**config.mk**
```make
export PLATFORM = asap7
export DESIGN_NAME = dmem_ctrl
export DESIGN_NICKNAME = d
export VERILOG_FILES = /design/src/rtl/rv32i_types.sv /design/src/rtl/dmem_byte_en.sv /design/src/rtl/dmem_ctrl.sv
export SDC_FILE = /design/constraint.sdc
export NUM_CORES = 1
export LEC_CHECK = 0
export BUFFER_PORTS_ARGS = -buffer_cell BUFx2_ASAP7_75t_R
export CAP_MARGIN = 20
export CORE_MARGIN = 2
export CORE_UTILIZATION = 53
export CORNER = TC
export DETAILED_ROUTE_END_ITERATION = 6
export HOLD_SLACK_MARGIN = 15.0
export PLACE_DENSITY_LB_ADDON = 0.05
export SLEW_MARGIN = 25
export SYNTH_ARGS = -nofsm -noshare
export SYNTH_HDL_FRONTEND = slang
export SYNTH_HIERARCHICAL = 1
export SYNTH_MINIMUM_KEEP_SIZE = 0
export SYNTH_SLANG_ARGS = --single-unit
```
**constraint.sdc**
```tcl
# times in ps, capacitances in fF
create_clock -name clk -period 740 [get_ports clk]
set_input_delay 37 -clock clk [delete_from_list [all_inputs] [get_ports clk]]
set_output_delay 37 -clock clk [all_outputs]
set_load 2 [all_outputs]
```
**src/rtl/rv32i_types.sv**
```systemverilog
// Shared RV32I types for the multicycle datapath.
// Also holds the data-memory controller FSM state encoding.
package rv32i_types;

  typedef logic [31:0] rv32i_word;

  typedef enum logic [6:0] {
    op_lui   = 7'b0110111,
    op_auipc = 7'b0010111,
    op_jal   = 7'b1101111,
    op_jalr  = 7'b1100111,
    op_br    = 7'b1100011,
    op_load  = 7'b0000011,
    op_store = 7'b0100011,
    op_imm   = 7'b0010011,
    op_reg   = 7'b0110011,
    op_csr   = 7'b1110011
  } rv32i_opcode;

  typedef enum logic [2:0] {
    lb  = 3'b000,
    lh  = 3'b001,
    lw  = 3'b010,
    lbu = 3'b100,
    lhu = 3'b101
  } load_funct3_t;

  typedef enum logic [2:0] {
    sb = 3'b000,
    sh = 3'b001,
    sw = 3'b010
  } store_funct3_t;

  typedef enum logic [1:0] {
    IDLE   = 2'd0,
    ACCESS = 2'd1,
    FINISH = 2'd2
  } dmem_state_t;

endpackage

```
**src/rtl/dmem_byte_en.sv**
```systemverilog
// Byte-lane enables and alignment check for data accesses.
// Alignment trap logic present only with DMEM_MISALIGN_TRAP_EN.
module dmem_byte_en
  import rv32i_types::*;
(
  input  rv32i_opcode opcode,
  input  logic [2:0]  funct3,
  input  logic [1:0]  offset,
  output logic [3:0]  byte_en,
  output logic        misaligned
);

  logic is_st;

  assign is_st = (opcode == op_store);

  always_comb begin
    byte_en = 4'b1111;
    if (is_st) begin
      unique case (1'b1)
        (funct3 == sb): byte_en = 4'b0001 << offset;
        (funct3 == sh): byte_en = 4'b0011 << offset;
        default:        byte_en = 4'b1111;
      endcase
    end
  end

`ifdef DMEM_MISALIGN_TRAP_EN
  logic is_ld;
  logic half;
  logic word;

  assign is_ld = (opcode == op_load);
  assign half  = (is_ld && (funct3 == lh || funct3 == lhu))
              || (is_st && funct3 == sh);
  assign word  = (is_ld && funct3 == lw)
              || (is_st && funct3 == sw);
  assign misaligned = (half & offset[0]) | (word & (|offset));
`else
  assign misaligned = 1'b0;
`endif

endmodule

```
**src/rtl/dmem_ctrl.sv**
```systemverilog
// Data-memory access controller: request/response handshake, MDR.
// Define DMEM_MISALIGN_TRAP_EN to trap misaligned half/word accesses.
module dmem_ctrl
  import rv32i_types::*;
#(
  parameter int ADDR_W = 32,
  parameter int DATA_W = 32
) (
  input  logic              clk,
  input  logic              rst,
  input  logic              start,
  input  rv32i_opcode       opcode,
  input  logic [2:0]        funct3,
  input  logic [ADDR_W-1:0] addr,
  input  logic [DATA_W-1:0] wdata,
  input  logic              mem_resp,
  input  logic [DATA_W-1:0] mem_rdata,
  output logic              mem_read,
  output logic              mem_write,
  output logic [ADDR_W-1:0] mem_address,
  output logic [3:0]        mem_byte_enable,
  output logic [DATA_W-1:0] mem_wdata,
  output logic [DATA_W-1:0] mdr_out,
  output logic              done,
  output logic              misaligned
);

  dmem_state_t       state_q;
  dmem_state_t       state_d;
  logic              ld_q;
  logic              mis_q;
  logic [ADDR_W-1:2] addr_q;
  logic [3:0]        be_q;
  logic [DATA_W-1:0] wdata_q;
  logic [DATA_W-1:0] mdr_q;

  logic [3:0] be_c;
  logic       mis_c;
  logic       is_mem;
  logic       accept;

  dmem_byte_en u_be (
    .opcode     (opcode),
    .funct3     (funct3),
    .offset     (addr[1:0]),
    .byte_en    (be_c),
    .misaligned (mis_c)
  );

  assign is_mem = (opcode == op_load) || (opcode == op_store);
  assign accept = (state_q == IDLE) && start && is_mem;

  always_comb begin
    state_d = state_q;
    unique case (state_q)
      IDLE:    if (accept) state_d = mis_c ? FINISH : ACCESS;
      ACCESS:  if (mem_resp) state_d = FINISH;
      FINISH:  state_d = IDLE;
      default: state_d = IDLE;
    endcase
  end

  always_ff @(posedge clk) begin
    if (rst) begin
      state_q <= IDLE;
      ld_q    <= 1'b0;
      mis_q   <= 1'b0;
      addr_q  <= '0;
      be_q    <= '0;
      wdata_q <= '0;
      mdr_q   <= '0;
    end else begin
      state_q <= state_d;
      if (accept) begin
        ld_q    <= (opcode == op_load);
        mis_q   <= mis_c;
        addr_q  <= addr[ADDR_W-1:2];
        be_q    <= be_c;
        wdata_q <= wdata;
      end
      if (state_q == ACCESS && mem_resp && ld_q)
        mdr_q <= mem_rdata;
    end
  end

  assign mem_read        = (state_q == ACCESS) && ld_q;
  assign mem_write       = (state_q == ACCESS) && !ld_q;
  assign mem_address     = {addr_q, 2'b00};
  assign mem_byte_enable = be_q;
  assign mem_wdata       = wdata_q;
  assign mdr_out         = mdr_q;
  assign done            = (state_q == FINISH);
  assign misaligned      = done && mis_q;

endmodule

```
**asap7_excerpts/config.mk**
```make
# Excerpt of asap7/config.mk
# The design's config.mk overrides what is set with ?=.
export DONT_USE_CELLS          = *x1p*_ASAP7* *xp*_ASAP7*
export DONT_USE_CELLS          += SDF* ICG*
export IO_PLACER_H             ?= M4
export IO_PLACER_V             ?= M5
export PLACE_DENSITY ?= 0.60
export MIN_ROUTING_LAYER       ?= M2
export MIN_CLK_ROUTING_LAYER   ?= M4
export MAX_ROUTING_LAYER       ?= M7
```
**asap7_excerpts/tech.lef**
```lef
# Excerpt of asap7/lef/asap7_tech_1x_201209.lef
LAYER M1
  TYPE ROUTING ;
  DIRECTION VERTICAL ;
  PITCH 0.036 ;
  WIDTH 0.018 ;
END M1
LAYER M2
  TYPE ROUTING ;
  DIRECTION HORIZONTAL ;
  WIDTH 0.018 ;
  PITCH 0.045 0.036 ;
END M2
LAYER M3
  TYPE ROUTING ;
  DIRECTION VERTICAL ;
  PITCH 0.036 ;
  WIDTH 0.018 ;
END M3
LAYER M4
  TYPE ROUTING ;
  DIRECTION HORIZONTAL ;
  PITCH 0.048 ;
  WIDTH 0.024 ;
END M4
LAYER M5
  TYPE ROUTING ;
  DIRECTION VERTICAL ;
  PITCH 0.048 ;
  WIDTH 0.024 ;
END M5
LAYER M6
  TYPE ROUTING ;
  DIRECTION HORIZONTAL ;
  PITCH 0.064 ;
  WIDTH 0.032 ;
END M6
LAYER M7
  TYPE ROUTING ;
  DIRECTION VERTICAL ;
  PITCH 0.064 ;
  WIDTH 0.032 ;
  TYPE ROUTING ;
  DIRECTION VERTICAL ;
END M7
# Excerpt of asap7/lef/asap7sc7p5t_28_R_1x_220121a.lef
SITE asap7sc7p5t
  CLASS CORE ;
  SIZE 0.054 BY 0.270 ;
END asap7sc7p5t
```
**asap7_excerpts/setRC.tcl**
```tcl
# Excerpt of asap7/setRC.tcl
# kohm/um and fF/um, for estimates until the routed wires are extracted.
set_layer_rc -layer M2 -resistance 4.62311E-02 -capacitance 1.84542E-01
set_layer_rc -layer M3 -resistance 3.63251E-02 -capacitance 1.53955E-01
set_layer_rc -layer M4 -resistance 2.03083E-02 -capacitance 1.89434E-01
set_layer_rc -layer M5 -resistance 1.93005E-02 -capacitance 1.71593E-01
set_layer_rc -layer M6 -resistance 1.18619E-02 -capacitance 1.76146E-01
set_layer_rc -layer M7 -resistance 1.25311E-02 -capacitance 1.47030E-01
set_wire_rc -signal -resistance 3.23151E-02 -capacitance 1.73323E-01
set_wire_rc -clock -resistance 5.13971E-02 -capacitance 1.44549E-01
```
**asap7_excerpts/cells.lib**
```liberty
/* An excerpt, not the whole library; the values are those that the flow read. Cells: for some kinds
   of gate, the type with the most instances after synthesis of the first run. It also covers part
   of the worst setup path after layout of the first run. Delay tables are given for some arcs of
   that path. Where several tables fit an arc's edges, the slowest sets its delay; tables that set
   no delay on this path are left out. Further tables are examples, with their first few index
   points only. Units and nominal conditions, the same in each file, are given once. Other cells,
   attributes and tables are omitted. */
/* asap7/lib/NLDM/asap7sc7p5t_INVBUF_RVT_TT_nldm_220122.lib.gz */
library (asap7sc7p5t_INVBUF_RVT_TT_nldm_211120) {
  delay_model : table_lookup;
  capacitive_load_unit (1,ff);
  leakage_power_unit : "1pW";
  time_unit : "1ps";
  voltage_unit : "1V";
  nom_temperature : 25;
  nom_voltage : 0.7;
  operating_conditions (PVT_0P7V_25C) {
    process : 1;
    temperature : 25;
    voltage : 0.7;
  }
  cell (BUFx2_ASAP7_75t_R) {
    area : 0.0729;
    leakage_power () {
      value : 136.426;
    }
    pin (Y) {
      direction : output;
      function : "A";
      max_capacitance : 92.16;
    }
    pin (A) {
      direction : input;
      capacitance : 0.534279;
    }
  }
  cell (INVx1_ASAP7_75t_R) {
    area : 0.04374;
    leakage_power () {
      value : 51.1588;
    }
    pin (Y) {
      direction : output;
      function : "!A";
      max_capacitance : 46.08;
    }
    pin (A) {
      direction : input;
      capacitance : 0.619928;
    }
  }
}
/* asap7/lib/NLDM/asap7sc7p5t_OA_RVT_TT_nldm_211120.lib.gz */
library (asap7sc7p5t_OA_RVT_TT_nldm_211120) {
  lu_table_template (delay_template_7x7_x1) {
    variable_1 : input_net_transition;
    variable_2 : total_output_net_capacitance;
  }
  power_lut_template (power_template_7x7_x1) {
    variable_1 : input_transition_time;
    variable_2 : total_output_net_capacitance;
  }
  cell (OA211x2_ASAP7_75t_R) {
    area : 0.11664;
    leakage_power () {
      value : 158.446;
    }
    pin (Y) {
      direction : output;
      function : "(A1 * B * C) + (A2 * B * C)";
      max_capacitance : 92.16;
      timing () {
        related_pin : "B";
        timing_sense : positive_unate;
        timing_type : combinational;
        when : "(A1 * !A2 * C)";
        cell_rise (delay_template_7x7_x1) {
          index_1 ("5, 10, 20, 40, 80, 160, 320");
          index_2 ("1.44, 2.88, 5.76, 11.52, 23.04, 46.08, 92.16");
          values ( \
            "26.8818, 31.0281, 37.9467, 50.1632, 73.3095, 118.95, 209.947", \
            "28.1596, 32.3016, 39.224, 51.4423, 74.5994, 120.24, 211.237", \
            "30.5514, 34.6914, 41.607, 53.8302, 76.9886, 122.632, 213.629", \
            "35.2752, 39.3389, 46.2939, 58.5393, 81.6918, 127.335, 218.341", \
            "41.9264, 46.1961, 53.2508, 65.6439, 88.9359, 134.556, 225.561", \
            "51.2386, 55.7007, 62.8966, 75.3575, 98.6888, 144.629, 235.633", \
            "61.6495, 66.6284, 74.2375, 86.9493, 110.284, 155.894, 247.075" \
          );
        }
      }
      internal_power () {
        related_pin : "C";
        when : "(!A1 * A2 * B)";
        rise_power (power_template_7x7_x1) {
          index_1 ("5, 10, 20");
          index_2 ("1.44, 2.88, 5.76");
          values ( \
            "0.182451, 0.188444, 0.196101", \
            "0.18054, 0.186668, 0.194851", \
            "0.179179, 0.184837, 0.192528" \
          );
        }
      }
    }
    pin (A1) {
      direction : input;
      capacitance : 0.488092;
    }
    pin (A2) {
      direction : input;
      capacitance : 0.516908;
    }
    pin (B) {
      direction : input;
      capacitance : 0.393812;
    }
    pin (C) {
      direction : input;
      capacitance : 0.404454;
    }
  }
}
/* asap7/lib/NLDM/asap7sc7p5t_SEQ_RVT_TT_nldm_220123.lib */
library (asap7sc7p5t_SEQ_RVT_TT_nldm_220123) {
  power_lut_template (passive_power_template_7x1) {
    variable_1 : input_transition_time;
  }
  cell (DFFHQNx1_ASAP7_75t_R) {
    area : 0.2916;
    leakage_power () {
      value : 229.737;
    }
    pin (QN) {
      direction : output;
      function : "IQN";
      max_capacitance : 46.08;
    }
    pin (CLK) {
      direction : input;
      capacitance : 0.474736;
      internal_power () {
        when : "(!D * !QN)";
        fall_power (passive_power_template_7x1) {
          index_1 ("5, 10");
          values ( \
            "0.573837, 0.570405" \
          );
        }
      }
    }
    pin (D) {
      direction : input;
      capacitance : 0.558822;
    }
    ff (IQN,IQNN) {
      clocked_on : "CLK";
      next_state : "!D";
    }
  }
}
/* asap7/lib/NLDM/asap7sc7p5t_SIMPLE_RVT_TT_nldm_211120.lib.gz */
library (asap7sc7p5t_SIMPLE_RVT_TT_nldm_211120) {
  lu_table_template (delay_template_7x7_x1) {
    variable_1 : input_net_transition;
    variable_2 : total_output_net_capacitance;
  }
  cell (NAND2x1_ASAP7_75t_R) {
    area : 0.08748;
    leakage_power () {
      value : 91.2355;
    }
    pin (Y) {
      direction : output;
      function : "(!A) + (!B)";
      max_capacitance : 46.08;
      timing () {
        related_pin : "B";
        timing_sense : negative_unate;
        timing_type : combinational;
        cell_fall (delay_template_7x7_x1) {
          index_1 ("5, 10, 20, 40, 80, 160, 320");
          index_2 ("0.72, 1.44, 2.88, 5.76, 11.52, 23.04, 46.08");
          values ( \
            "6.5223, 8.65977, 12.8212, 21.0656, 37.5115, 70.413, 136.198", \
            "8.14373, 10.2745, 14.4145, 22.6994, 39.1016, 72.107, 137.834", \
            "10.2158, 13.1088, 17.7457, 25.9856, 42.3784, 75.3163, 141.036", \
            "12.9037, 16.8992, 23.1671, 32.7547, 49.335, 82.1571, 147.899", \
            "15.9811, 21.3879, 30.0204, 43.0511, 62.8081, 95.4389, 161.352", \
            "19.2702, 26.6206, 38.4652, 56.308, 82.4591, 122.475, 188.335", \
            "21.6028, 31.7518, 47.6553, 72.2157, 108.6, 161.703, 241.635" \
          );
        }
      }
    }
    pin (A) {
      direction : input;
      capacitance : 0.990183;
    }
    pin (B) {
      direction : input;
      capacitance : 0.990331;
    }
  }
}
```
=== Yosys cells after proc, flatten, opt, wreduce, memory -nomap -nowiden ===
Cells that the tools add are included.

* Equality and inequality tests: 7
* Shift operators: 2
* Multiplexer cells: 5
* Reductions and logical operators: 11

{| class="wikitable"
|+ Operator list
! operator !! number
|-
| $pmux 4 s2 || 1
|-
| $eq 7x2->1 const B || 1
|-
| $eq 7x6->1 const B || 1
|-
| $logic_and 1x1->1 || 6
|-
| $mux 2 || 2
|-
| $mux 4 || 1
|-
| $ne 2x2->1 const B || 2
|-
| $pmux 2 s2 || 1
|-
| $shl 1x2->4 const A || 1
|-
| $shl 2x2->4 const A || 1
|-
| $eq 3x1->1 const B || 1
|-
| $logic_not 3->1 || 1
|-
| $eq 2x1->1 const B || 1
|-
| $eq 2x2->1 const B || 1
|-
| $logic_not 2->1 || 1
|-
| $reduce_and 2->1 || 1
|-
| $logic_not 1->1 || 1
|-
| $logic_or 1x1->1 || 1
|}

* Flip-flop bits (word level): 101
* Input port bits: 110
* Output and inout port bits: 104

=== Longest topological paths before layout ===
Gate-level depths: netlist of the first run.

* Depth after elaboration: 5
* Gate-level depth with buffers: 6
* Gate-level depth less buffers: 4

=== By module ===
The synthesis of the first run kept the hierarchy.

{| class="wikitable"
|+ Modules (own cells, without submodules)
! module !! times used !! cells each !! area an instance (um^2) !! seq. area each (um^2)
|-
| dmem_ctrl || 1 || 461 || 60.434 || 29.743
|-
| dmem_byte_en || 1 || 16 || 1.604 || 0.000
|}

=== Least setup slack after synthesis of the first run ===
Ideal clock, no wire load.

* Path kind: reg-to-reg
* Start: register state_q[0]
* End: register ld_q
* Setup time: 20.1 ps
* Arrival: 224.1 ps
* Required time: 719.9 ps
* Path slack: 495.8 ps
* Stages on the path, launching flop included: 7
* Period minus slack after synthesis: 244.2 ps
* Path through: DFFHQNx1 > NAND2x1 > OR5x1 > BUFx6f > BUFx12f > NAND2x1 > OA211x2

* Longest elaborated chain between the ends: 3

{| class="wikitable"
|+ Ends and longest elaborated chain
! element !! line !! source
|-
| from (decl) || dmem_ctrl.sv:28 || <nowiki>dmem_state_t state_q;</nowiki>
|-
| from (signal assigned) || dmem_ctrl.sv:73 || <nowiki>state_q <= state_d;</nowiki>
|-
| $logic_not 2->1 || dmem_ctrl.sv:51 || <nowiki>assign accept = (state_q == IDLE) && start && is_mem;</nowiki>
|-
| $logic_and 1x1->1 (2 in a row) || dmem_ctrl.sv:51 ||
|-
| to (signal assigned) || dmem_ctrl.sv:75 || <nowiki>ld_q <= (opcode == op_load);</nowiki>
|-
| to (decl) || dmem_ctrl.sv:30 || <nowiki>logic ld_q;</nowiki>
|}

No other way between the ends.
A chain may end at the register's enable or synchronous reset.

=== Worst setup path in the final report of the first run ===
* Start: register state_q[0]
* End: register wdata_q[7], in the netlist mem_wdata[7]

* Longest elaborated chain between the ends: 3

{| class="wikitable"
|+ Ends and longest elaborated chain
! element !! line !! source
|-
| $logic_not 2->1 || dmem_ctrl.sv:51 ||
|-
| $logic_and 1x1->1 (2 in a row) || dmem_ctrl.sv:51 ||
|-
| to (signal assigned) || dmem_ctrl.sv:79 || <nowiki>wdata_q <= wdata;</nowiki>
|-
| to (decl) || dmem_ctrl.sv:34 || <nowiki>logic [DATA_W-1:0] wdata_q;</nowiki>
|}

No other way between the ends.

=== Cells and area after synthesis of the first run, for the excerpt's cell types ===
{| class="wikitable"
|+ Instances and area
! library cell !! number !! area (um^2)
|-
| INVx1 || 108 || 4.724
|-
| NAND2x1 || 104 || 9.098
|-
| DFFHQNx1 || 102 || 29.743
|-
| OA211x2 || 101 || 11.781
|-
| BUFx2 || 19 || 1.385
|-
| types not in the excerpt (17) || 43 || 5.307
|-
| all cells || 477 || 62.038
|}

=== Slew, load and delay along the final worst setup path of the first run ===
Loads are pin plus wire capacitance. Wire resistance can move a delay away from a plain table lookup.

* Path kind: reg-to-reg
* Launch clock arrival: 66.3 ps

{| class="wikitable"
|+ Arcs
! library cell !! timing arc !! transitions !! input wire delay (ps) !! input transition (ps) !! fanout !! load capacitance (fF) !! cell delay (ps) !! output arrival (ps)
|-
| DFFHQNx1 || CLK -> QN || rise -> rise || 0.0 || 31.8 || 7 || 5.14 || 78.0 || 144.3
|-
| NAND2x1 || B -> Y || rise -> fall || 0.6 || 57.8 || 1 || 0.83 || 15.0 || 159.9
|-
| OR5x1 || B -> Y || fall -> fall || 0.1 || 18.0 || 5 || 5.38 || 64.6 || 224.6
|-
| BUFx6f || A -> Y || fall -> fall || 0.9 || 50.4 || 12 || 10.90 || 34.7 || 260.2
|-
| BUFx6f || A -> Y || fall -> fall || 1.2 || 19.9 || 112 || 95.81 || 43.5 || 304.8
|-
| NAND2x1 || B -> Y || fall -> rise || 60.9 || 217.9 || 1 || 0.92 || 41.2 || 407.0
|-
| OA211x2 || B -> Y || rise -> rise || 0.1 || 44.7 || 1 || 1.13 || 35.2 || 442.2
|}

* Arrival: 442.4 ps
* Required time: 793.4 ps
* Path slack: 351.0 ps

==> results.md, run 1 <==
- Status: completed
- Adder-cell area share of the yosys netlist: 0%
- Layout fillers: 520
- Worst-Margin Slew: 244 ps
- Height of the chip: 14.8 µm
- Lkg Pwr: 93.2 nW
- Power, Total: 0.312 mW
- Post-route ant nets: 0
- Setup Skew: 4.59 ps
- Post-Place Setup Slack: 333 ps
- CP required: 793 ps
- Most numerous cell in the Yosys netlist: INVx1
- Yosys cell types: 22
- Grt total ovfl: 0
- # clock sinks: 102
- Number of global-route vias before repair: 5164
- Drt drc: 0
- CTS tree: built
- RSZ-0062 raised after global routing: false
- Most common library cells after synthesis: 108 x INVx1, 104 x NAND2x1, 102 x DFFHQNx1, 101 x OA211x2, 19 x BUFx2
- Worst-path clk slew: 32 ps
- Sequential cell area: 29.7 µm²
- Compound-Gate Fraction of Synth Area: 20.3%
- Routed Wire Length: 1.73 mm
- Pin count of the biggest net entering global routing: 113
- Area grow syn2layout: 49.4%
- YS warnings: 33
- Final core occ: 81.9%
- CTS buffer count: 9
- I/O pin total: 214
- # diodes: 0
- Final setup vio count: 0
- H-tree levels: 3
- Routability congestion estimate: 0.556
- Maximum VDD drop: 2.11 mV
- Simple-gate share of the synthesized area: 17.5%
- Hold slack final: 21.4 ps
- Starting Density: 54.8%
- First-pass GRT wire length: 2.54 mm
- Endpoints failing hold: 0
- Placed cell areas: 76.0 µm²
- CP Capture Type: register
- Largest area contributor in the netlist: DFFHQNx1
- Seq/Total Area, Yosys: 47.9%
- Synth Register Bits: 102
- Largest family of logic cells by synthesized area: compound AO/OA/AOI/OAI gates
- Non-filler cells, final: 942
- DP HPWL: 1.16 mm
- Synth top area cells: DFFHQNx1 48%, OA211x2 19%, NAND2x1 15%, INVx1 7.6%, BUFx12f 2.5%
- Hold WC Path Type: in -> reg
- Post-synth ARST share: 0%
- Detailed Route Iter0 Violations: 136
- Critical Path Fanout Max: 112
- Setup crit start kind: register
- GRT Util Overall: 8.94%
- Hold Crit Start: opcode[5]
- Placed Cells: 734
- Cell count after synthesis: 477
- Synth top area share: 47.9%
- Nets: 969
- # rows: 39
- WL/cell: 1.84 µm
- PostCTS Resize Cnt: 0
- CORE AREA: 113 µm²
- Slew Limit Fails: 0
- Clock latency on the worst-skew pair: 66 ps
- Relative slew margins: 23.6%
- Critical Path AT: 442 ps
- FF-to-FF Start: state_q[0]
- Max Buffers Root-to-Sink: 2
- Post-route setup TNS: 0 ps
- Multi-input combinational cell area: 23.4 µm²
- Vias per cell: 5.97
- DIE WIDTH: 14.8 µm
- Final setup margin: 351 ps
- Fmax achieved: 2570 MHz
- Worst Setup Path Type: reg -> reg
- Die area: 220 µm²
- PwrDens: 3370 nW/µm²
- DRT Pass-1 Iters: 3
- Crit path time final: 389 ps
- Average cell area after synthesis: 0.130 µm²
- Final Cycle Share: 52.6%
- Max-cap violations: 0
- Mapped Area: 62.0 µm²
- Xor and xnor fraction of the mapped netlist area: 0%
- Share of cells above drive strength 1: 61.6%
- CP Launch Point: state_q[0]
- Fin area: 92.7 µm²
- Port Buffers: 211
- Root Buffer: BUFx4
- Prevailing post-synth register cell: DFFHQNx1
- Via Count: 5626
## kinds of logic after synthesis
kind of cell | count (synthesis)
buf+inv | 144
flops | 102
simple gates | 123
compound gates | 106
other cells | 2
## metal layers
metal  global-route usage [%]  vias up  wire [µm]
M7                          0        -          0
M5                       4.92        2        154
M1                          -     2275          -
M6                          0        0          0
M3                       17.0      404        800
M2                       17.7     2812        568
M4                       4.55      133        210
## cells in the final DEF (no fill, tap or decap), drive strengths merged
cell type  netlist  routed
OR5              2       2
OA211          101     101
AND2             3       3
NOR2             5       5
OA21             1       1
CKINVDC          0       1
OR2              2       2
BUF             36     417
AND3             2       2
OAI22            1       1
AND4             1       1
AO21             1       1
INV            108     112
TIELO            2       3
OR3              2       2
OR4              2       2
DFFHQN         102     102
NAND2          104     104
AO211            2       2
## cell type report
class	count	share of cell area [%]
Timing Repair Buffer	406	32.2
Sequential cell	102	32.1
Multi-Input combinational cell	229	25.3
Inverter	108	5.11
Tap cell	78	2.45
Clock buffer	11	1.93
Clock inverter	5	0.786
Tie cell	3	0.142
## worst max-delay path: stages, from the launching register on
cell and delay (ps):
DFFHQNx1 78, NAND2x1 15, OR5x1 65, BUFx6f 35, BUFx6f 43, NAND2x1 41
OA211x2 35
## worst paths after layout
path,slack (ps),cells after the start,end
hold / removal,21,4,ld_q
hold reg to reg,82,2,mdr_out[16]
setup reg to reg,351,6,mem_wdata[7]
setup / recovery,351,6,mem_wdata[7]
## state kept, by name, indices dropped and copies added (netlist names)
signal and count:
addr_q 30, ld_q 1, mdr_out 32, mem_byte_enable 4
mem_wdata 32, mis_q 1, state_q 2
## power breakdown
group	switching [mW]	internal (mW)
registers	0.000608	0.163
logic	0.0121	0.0231
clock network	0.0600	0.0534
## timing repair
| action | CTS | global route |
|---|---|---|
| hold endpoints to repair | 96 | 22 |
| setup buffers | 0 | 0 |
| hold buffers | 151 | 39 |
Note: power is estimated with default switching activity, not from simulation.
==> run 2: changes to the inputs <==
--- a/config.mk
+++ b/config.mk
@@ -8,7 +8,7 @@
 export BUFFER_PORTS_ARGS = -buffer_cell BUFx2_ASAP7_75t_R
 export CAP_MARGIN = 20
 export CORE_MARGIN = 2
-export CORE_UTILIZATION = 53
+export CORE_UTILIZATION = 49
 export CORNER = TC
 export DETAILED_ROUTE_END_ITERATION = 6
 export HOLD_SLACK_MARGIN = 15.0
==> constraint.sdc (replaced) <==
# times in ps, capacitances in fF
create_clock -name clk -period 384 [get_ports clk]
set_input_delay 19.2 -clock clk [delete_from_list [all_inputs] [get_ports clk]]
set_output_delay 19.2 -clock clk [all_outputs]
set_load 2 [all_outputs]
==> run 2 against run 1 <==
  * Critical path depth stayed put
  * Register-to-register slack worse by 290 ps
  * Non-clock buffer count is 94 higher
  * Core utilization is 2.0 points lower
  * Sequential power is 93% higher
  * Power is 80% higher
  * Via count is 5.8% higher
  * Combinational power is 99% higher
  * Sequential cell count stayed put
  * Critical endpoint is now mem_wdata[4]
  * Largest power group unchanged
==> results.md, run 2 (synthesized netlist as in run 1, its figures left out) <==
- Status: completed
- Lkg Pwr: 104 nW
- # rows: 41
- Via Count: 5952
- Critical path's most frequent cell: NAND2x1
- CP Capture Type: register
- # diodes: 0
- Area grow syn2layout: 59.4%
- I/O pin total: 214
- PwrDens: 5690 nW/µm²
- Setup crit start kind: register
- Share of cells above drive strength 1: 65.3%
- Power, Total: 0.563 mW
- Worst-Margin Slew: 180 ps
- Grt total ovfl: 0
- First-pass GRT wire length: 2.54 mm
- Root Buffer: BUFx4
- Number of global-route vias before repair: 5135
- DIE WIDTH: 15.3 µm
- Non-filler cells, final: 1040
- Setup Skew: 3.58 ps
- Final Cycle Share: 83.6%
- Pin count of the biggest net entering global routing: 99
- Fmax achieved: 3120 MHz
- Routability congestion estimate: 0.549
- Clock latency on the worst-skew pair: 65 ps
- Max Buffers Root-to-Sink: 2
- CTS tree: built
- Commonest non-fill, non-tap cell in the layout: BUFx2
- CP required: 438 ps
- H-tree levels: 3
- RSZ-0062 raised after global routing: false
- Relative slew margins: 43.7%
- Leading cell types in the layout, fill and taps excluded: 498 x BUFx2, 107 x INVx1, 104 x NAND2x1
- Post-Place Setup Slack: 94.7 ps
- Critical Path Fanout Max: 98
- Worst-path cell with the longest stage delay: DFFHQNx1
- DRT Pass-1 Iters: 4
- Final setup margin: 63.0 ps
- DP HPWL: 1.17 mm
- Routed Wire Length: 1.84 mm
- Max-cap violations: 0
- Final setup vio count: 0
- WL/cell: 1.77 µm
- # clock sinks: 102
- Placed Cells: 739
- CORE AREA: 124 µm²
- Vias per cell: 5.72
- Slew Limit Fails: 0
- Layout fillers: 596
- Post-route setup TNS: 0 ps
- CP Cell Sequence: NAND2x1, OR5x1, BUFx6f, NAND2x1, OA211x2, BUFx2
- GRT Util Overall: 8.55%
- Crit path time final: 321 ps
- Detailed Route Iter0 Violations: 195
- Hold slack final: 18.1 ps
- Worst Setup Path Type: reg -> reg
- CTS buffer count: 9
- Hold WC Path Type: in -> reg
- Worst-path clk slew: 28 ps
- Slowest Stage Delay on Critical Path: 78 ps
- Die area: 233 µm²
- Endpoints failing hold: 0
- Port Buffers: 211
- Critical Path AT: 375 ps
- Starting Density: 50.1%
- Drt drc: 0
- Post-route ant nets: 0
- Nets: 1063
- Height of the chip: 15.3 µm
- Maximum VDD drop: 5.41 mV
run 2: changes by cell type in the layout (fill, tap and decap cells not counted):
cell,delta
BUFx3,-1
BUFx10,+2
INVx5,-4
INVx3,+2
BUFx2,+97
BUFx24,-2
CKINVDCx5p33,-1
BUFx4f,+1
run 2: worst max-delay path, delay by kind of cell, from the launching register on:
| family | cells | cell delay (ps) |
|---|---|---|
| and+or+nand+nor | 3 | 97 |
| DFF | 1 | 78 |
| buffers and inverters | 2 | 66 |
| AOI/OAI and AO/OA | 1 | 32 |
run 2: final cells by class:
type,instances,area [µm²],share of cell area [%]
clock buffers,14,1.59,1.61
clock inverters,2,0.146,0.147
inverters,108,4.74,4.79
multi-input cells,229,23.4,23.7
flip-flops and latches,102,29.7,30.1
well taps,82,2.39,2.42
tie cells,3,0.131,0.133
repair buffers,500,36.7,37.1
run 2: path summary, 6_finish.rpt:
check / from / endpoint / slack, ps / cells after the start
worst max-delay path: state_q[0] / mem_wdata[4] / 63 / 6
worst min-delay path: mem_rdata[27] / mdr_out[27] / 18 / 4
worst max register to register: state_q[0] / mem_wdata[4] / 63 / 6
worst min register to register: mem_byte_enable[3] / mem_byte_enable[3] / 83 / 2
run 2: what timing repair did:
action,4_1_cts,5_1_grt
hold buffers,153,132
gates resized for setup,0,0
setup buffers,0,0
endpoints found under the hold margin,97,46
run 2: power by group:
part / internal (mW) / switching (mW) / total, mW / leakage [nW]
sequential: 0.314 / 0.00115 / 0.316 / 22.3
clock: 0.0761 / 0.101 / 0.177 / 2.11
combinational: 0.0460 / 0.0241 / 0.0701 / 79.8
run 2: through the flow:
step	cell area (µm²)	utilization [%]
6_report	98.9	79.9
3_5_place_dp	76.4	61.7
4_1_cts	89.2	72.1
5_1_grt	98.9	79.9
3_3_place_gp	76.4	61.7
2_1_floorplan	62.1	-
run 2: routing by layer:
metal | wire length, µm | track usage, %
M4 | 219 | 4.92
M3 | 844 | 15.7
M5 | 163 | 5.63
M6 | 0 | 0
M2 | 611 | 16.2
M7 | 0 | 0
==> run 3: changes to the inputs <==
--- a/config.mk
+++ b/config.mk
@@ -8,7 +8,7 @@
 export BUFFER_PORTS_ARGS = -buffer_cell BUFx2_ASAP7_75t_R
 export CAP_MARGIN = 20
 export CORE_MARGIN = 2
-export CORE_UTILIZATION = 49
+export CORE_UTILIZATION = 44
 export CORNER = TC
 export DETAILED_ROUTE_END_ITERATION = 6
 export HOLD_SLACK_MARGIN = 15.0
==> constraint.sdc (replaced) <==
# times in ps, capacitances in fF
create_clock -name clk -period 270 [get_ports clk]
set_input_delay 13.5 -clock clk [delete_from_list [all_inputs] [get_ports clk]]
set_output_delay 13.5 -clock clk [all_outputs]
set_load 2 [all_outputs]
==> run 3 against run 2 <==
  * Hold slack better by 0.54 ps
  * First-iteration DRC count is 34% lower
  * Power is 49% higher
==> results.md, run 3 (synthesized netlist as in run 1, its figures left out) <==
- Status: completed
- R2R depth: 6
- Leading cell types in the layout, fill and taps excluded: 503 x BUFx2, 107 x INVx1, 102 x DFFHQNx1
- PwrDens: 8130 nW/µm²
- Slew Limit Fails: 0
- Setup Skew: 4.12 ps
- Setup crit start kind: register
- Critical Path AT: 322 ps
- Worst-path cell with the longest stage delay: DFFHQNx1
- Crit path time final: 266 ps
- CORE AREA: 137 µm²
- Routed Wire Length: 1.94 mm
- Worst-Margin Slew: 91.8 ps
- # diodes: 0
- Commonest non-fill, non-tap cell in the layout: BUFx2
- CP Capture Type: register
- Multi-input combinational cell area: 24.3 µm²
- # clock sinks: 102
- Hold Crit Start: addr[0]
- Maximum VDD drop: 3.97 mV
- Die area: 252 µm²
- Placed Cells: 746
- RSZ-0062 raised after global routing: true
- Starting Density: 45.4%
- Final core occ: 75.4%
- Max Buffers Root-to-Sink: 2
- Pin count of the biggest net entering global routing: 95
- CP required: 325 ps
- Drt drc: 0
- Port Buffers: 211
- FF-to-FF Start: state_q[0]
- Non-filler cells, final: 1060
- DP HPWL: 1.18 mm
- Height of the chip: 15.9 µm
- Area grow syn2layout: 66.0%
- Hold WC Path Type: in -> reg
- Layout fillers: 671
- GRT Util Overall: 7.84%
- Fmax achieved: 3760 MHz
- DIE WIDTH: 15.9 µm
- Routability congestion estimate: 0.557
- Critical Path Fanout Max: 64
- Sequential cell area: 29.7 µm²
- Grt total ovfl: 0
- Slowest Stage Delay on Critical Path: 61 ps
- CTS buffer count: 9
- # rows: 43
- Clock latency on the worst-skew pair: 65 ps
- Post-route setup TNS: 0 ps
- Hold depth: 4
- CTS tree: built
- Detailed Route Iter0 Violations: 129
- H-tree levels: 3
- Hold Path End: mem_byte_enable[2]
- Reg2reg setup slack: 4 ps
- Via Count: 6123
- Max-cap violations: 0
- Relative slew margins: 71.3%
- First-pass GRT wire length: 2.53 mm
- Number of global-route vias before repair: 5264
- Endpoints failing hold: 0
- Nets: 1079
- Root Buffer: BUFx4
- R2R Path End: mdr_out[9]
- DRT Pass-1 Iters: 4
- Final setup vio count: 0
- Share of cells above drive strength 1: 67.6%
- CP Cell Sequence: BUFx3, OR4x1, BUFx10, NAND2x1, OA211x2, BUFx2
- I/O pin total: 214
- Vias per cell: 5.78
- Lkg Pwr: 112 nW
- Final Cycle Share: 98.6%
- Post-route ant nets: 0
- Worst-path clk slew: 28 ps
- WL/cell: 1.83 µm
- Worst Setup Path Type: reg -> reg
run 3: cell types whose count changed in the layout (fill, tap and decap cells not counted), sizes merged:
| cell | change |
|---|---|
| INV | -1 |
| BUF | +17 |
run 3: cell type report:
class	count	share of cell area [%]
Tap cell	86	2.43
Clock inverter	1	0.0708
Sequential cell	102	28.9
Timing Repair Buffer	516	38.4
Tie cell	3	0.127
Inverter	108	4.60
Clock buffer	15	1.88
Multi-Input combinational cell	229	23.6
run 3: routing by layer:
| layer | GRT usage (%) | share of wire (%) | wire length [µm] | vias to the layer above |
|---|---|---|---|---|
| M1 | - | - | - | 2495 |
| M2 | 15.4 | 34 | 653 | 3087 |
| M3 | 14.3 | 46 | 901 | 408 |
| M4 | 4.36 | 12 | 228 | 133 |
| M5 | 4.77 | 8.2 | 159 | 0 |
| M6 | 0 | 0 | 0 | 0 |
| M7 | 0 | 0 | 0 | - |
run 3: critical path: cells and delay by family (launching register included):
| family | cells | cell delay (ps) |
|---|---|---|
| buffers and inverters | 3 | 86 |
| DFF | 1 | 61 |
| AOI/OAI and AO/OA | 1 | 29 |
| and+or+nand+nor | 2 | 64 |
run 3: per-stage QoR:
stage          setup WS, ps  cell area, µm²  power (mW)  hold WS, ps
5_1_grt               -1.48             103       0.858         16.6
2_1_floorplan          25.8            62.1       0.488         27.7
6_report               3.84             103       0.838         18.6
3_3_place_gp           24.4            77.2       0.518         49.2
4_1_cts                4.64            90.5       0.807        -25.7
3_5_place_dp           20.1            77.2       0.518         49.4
run 3: timing repair:
item | CTS | global route
endpoints found under the hold margin | 100 | 49
setup endpoints to repair | 0 | 47
hold buffers | 155 | 135
resized for setup | 0 | 18
setup buffers | 0 | 3
run 3: where the power goes:
group          leakage, nW  internal (mW)  switching [mW]  total, mW
clock network         2.58          0.135           0.145      0.280
registers             22.3          0.447         0.00180      0.449
logic                 87.3         0.0722          0.0366      0.109
total                  112          0.654           0.184      0.838
run 3: worst max path at each step:
stage	startpoint	to	cells after the start	slack [ps]
after floorplan	state_q[0]	ld_q	6	26
final	state_q[0]	mdr_out[9]	6	4
after CTS	state_q[1]	mem_wdata[6]	6	5
after detailed placement	state_q[1]	mem_wdata[0]	5	20
after global routing	state_q[1]	addr_q[25]	7	-1
after global placement	state_q[1]	mem_wdata[6]	5	24
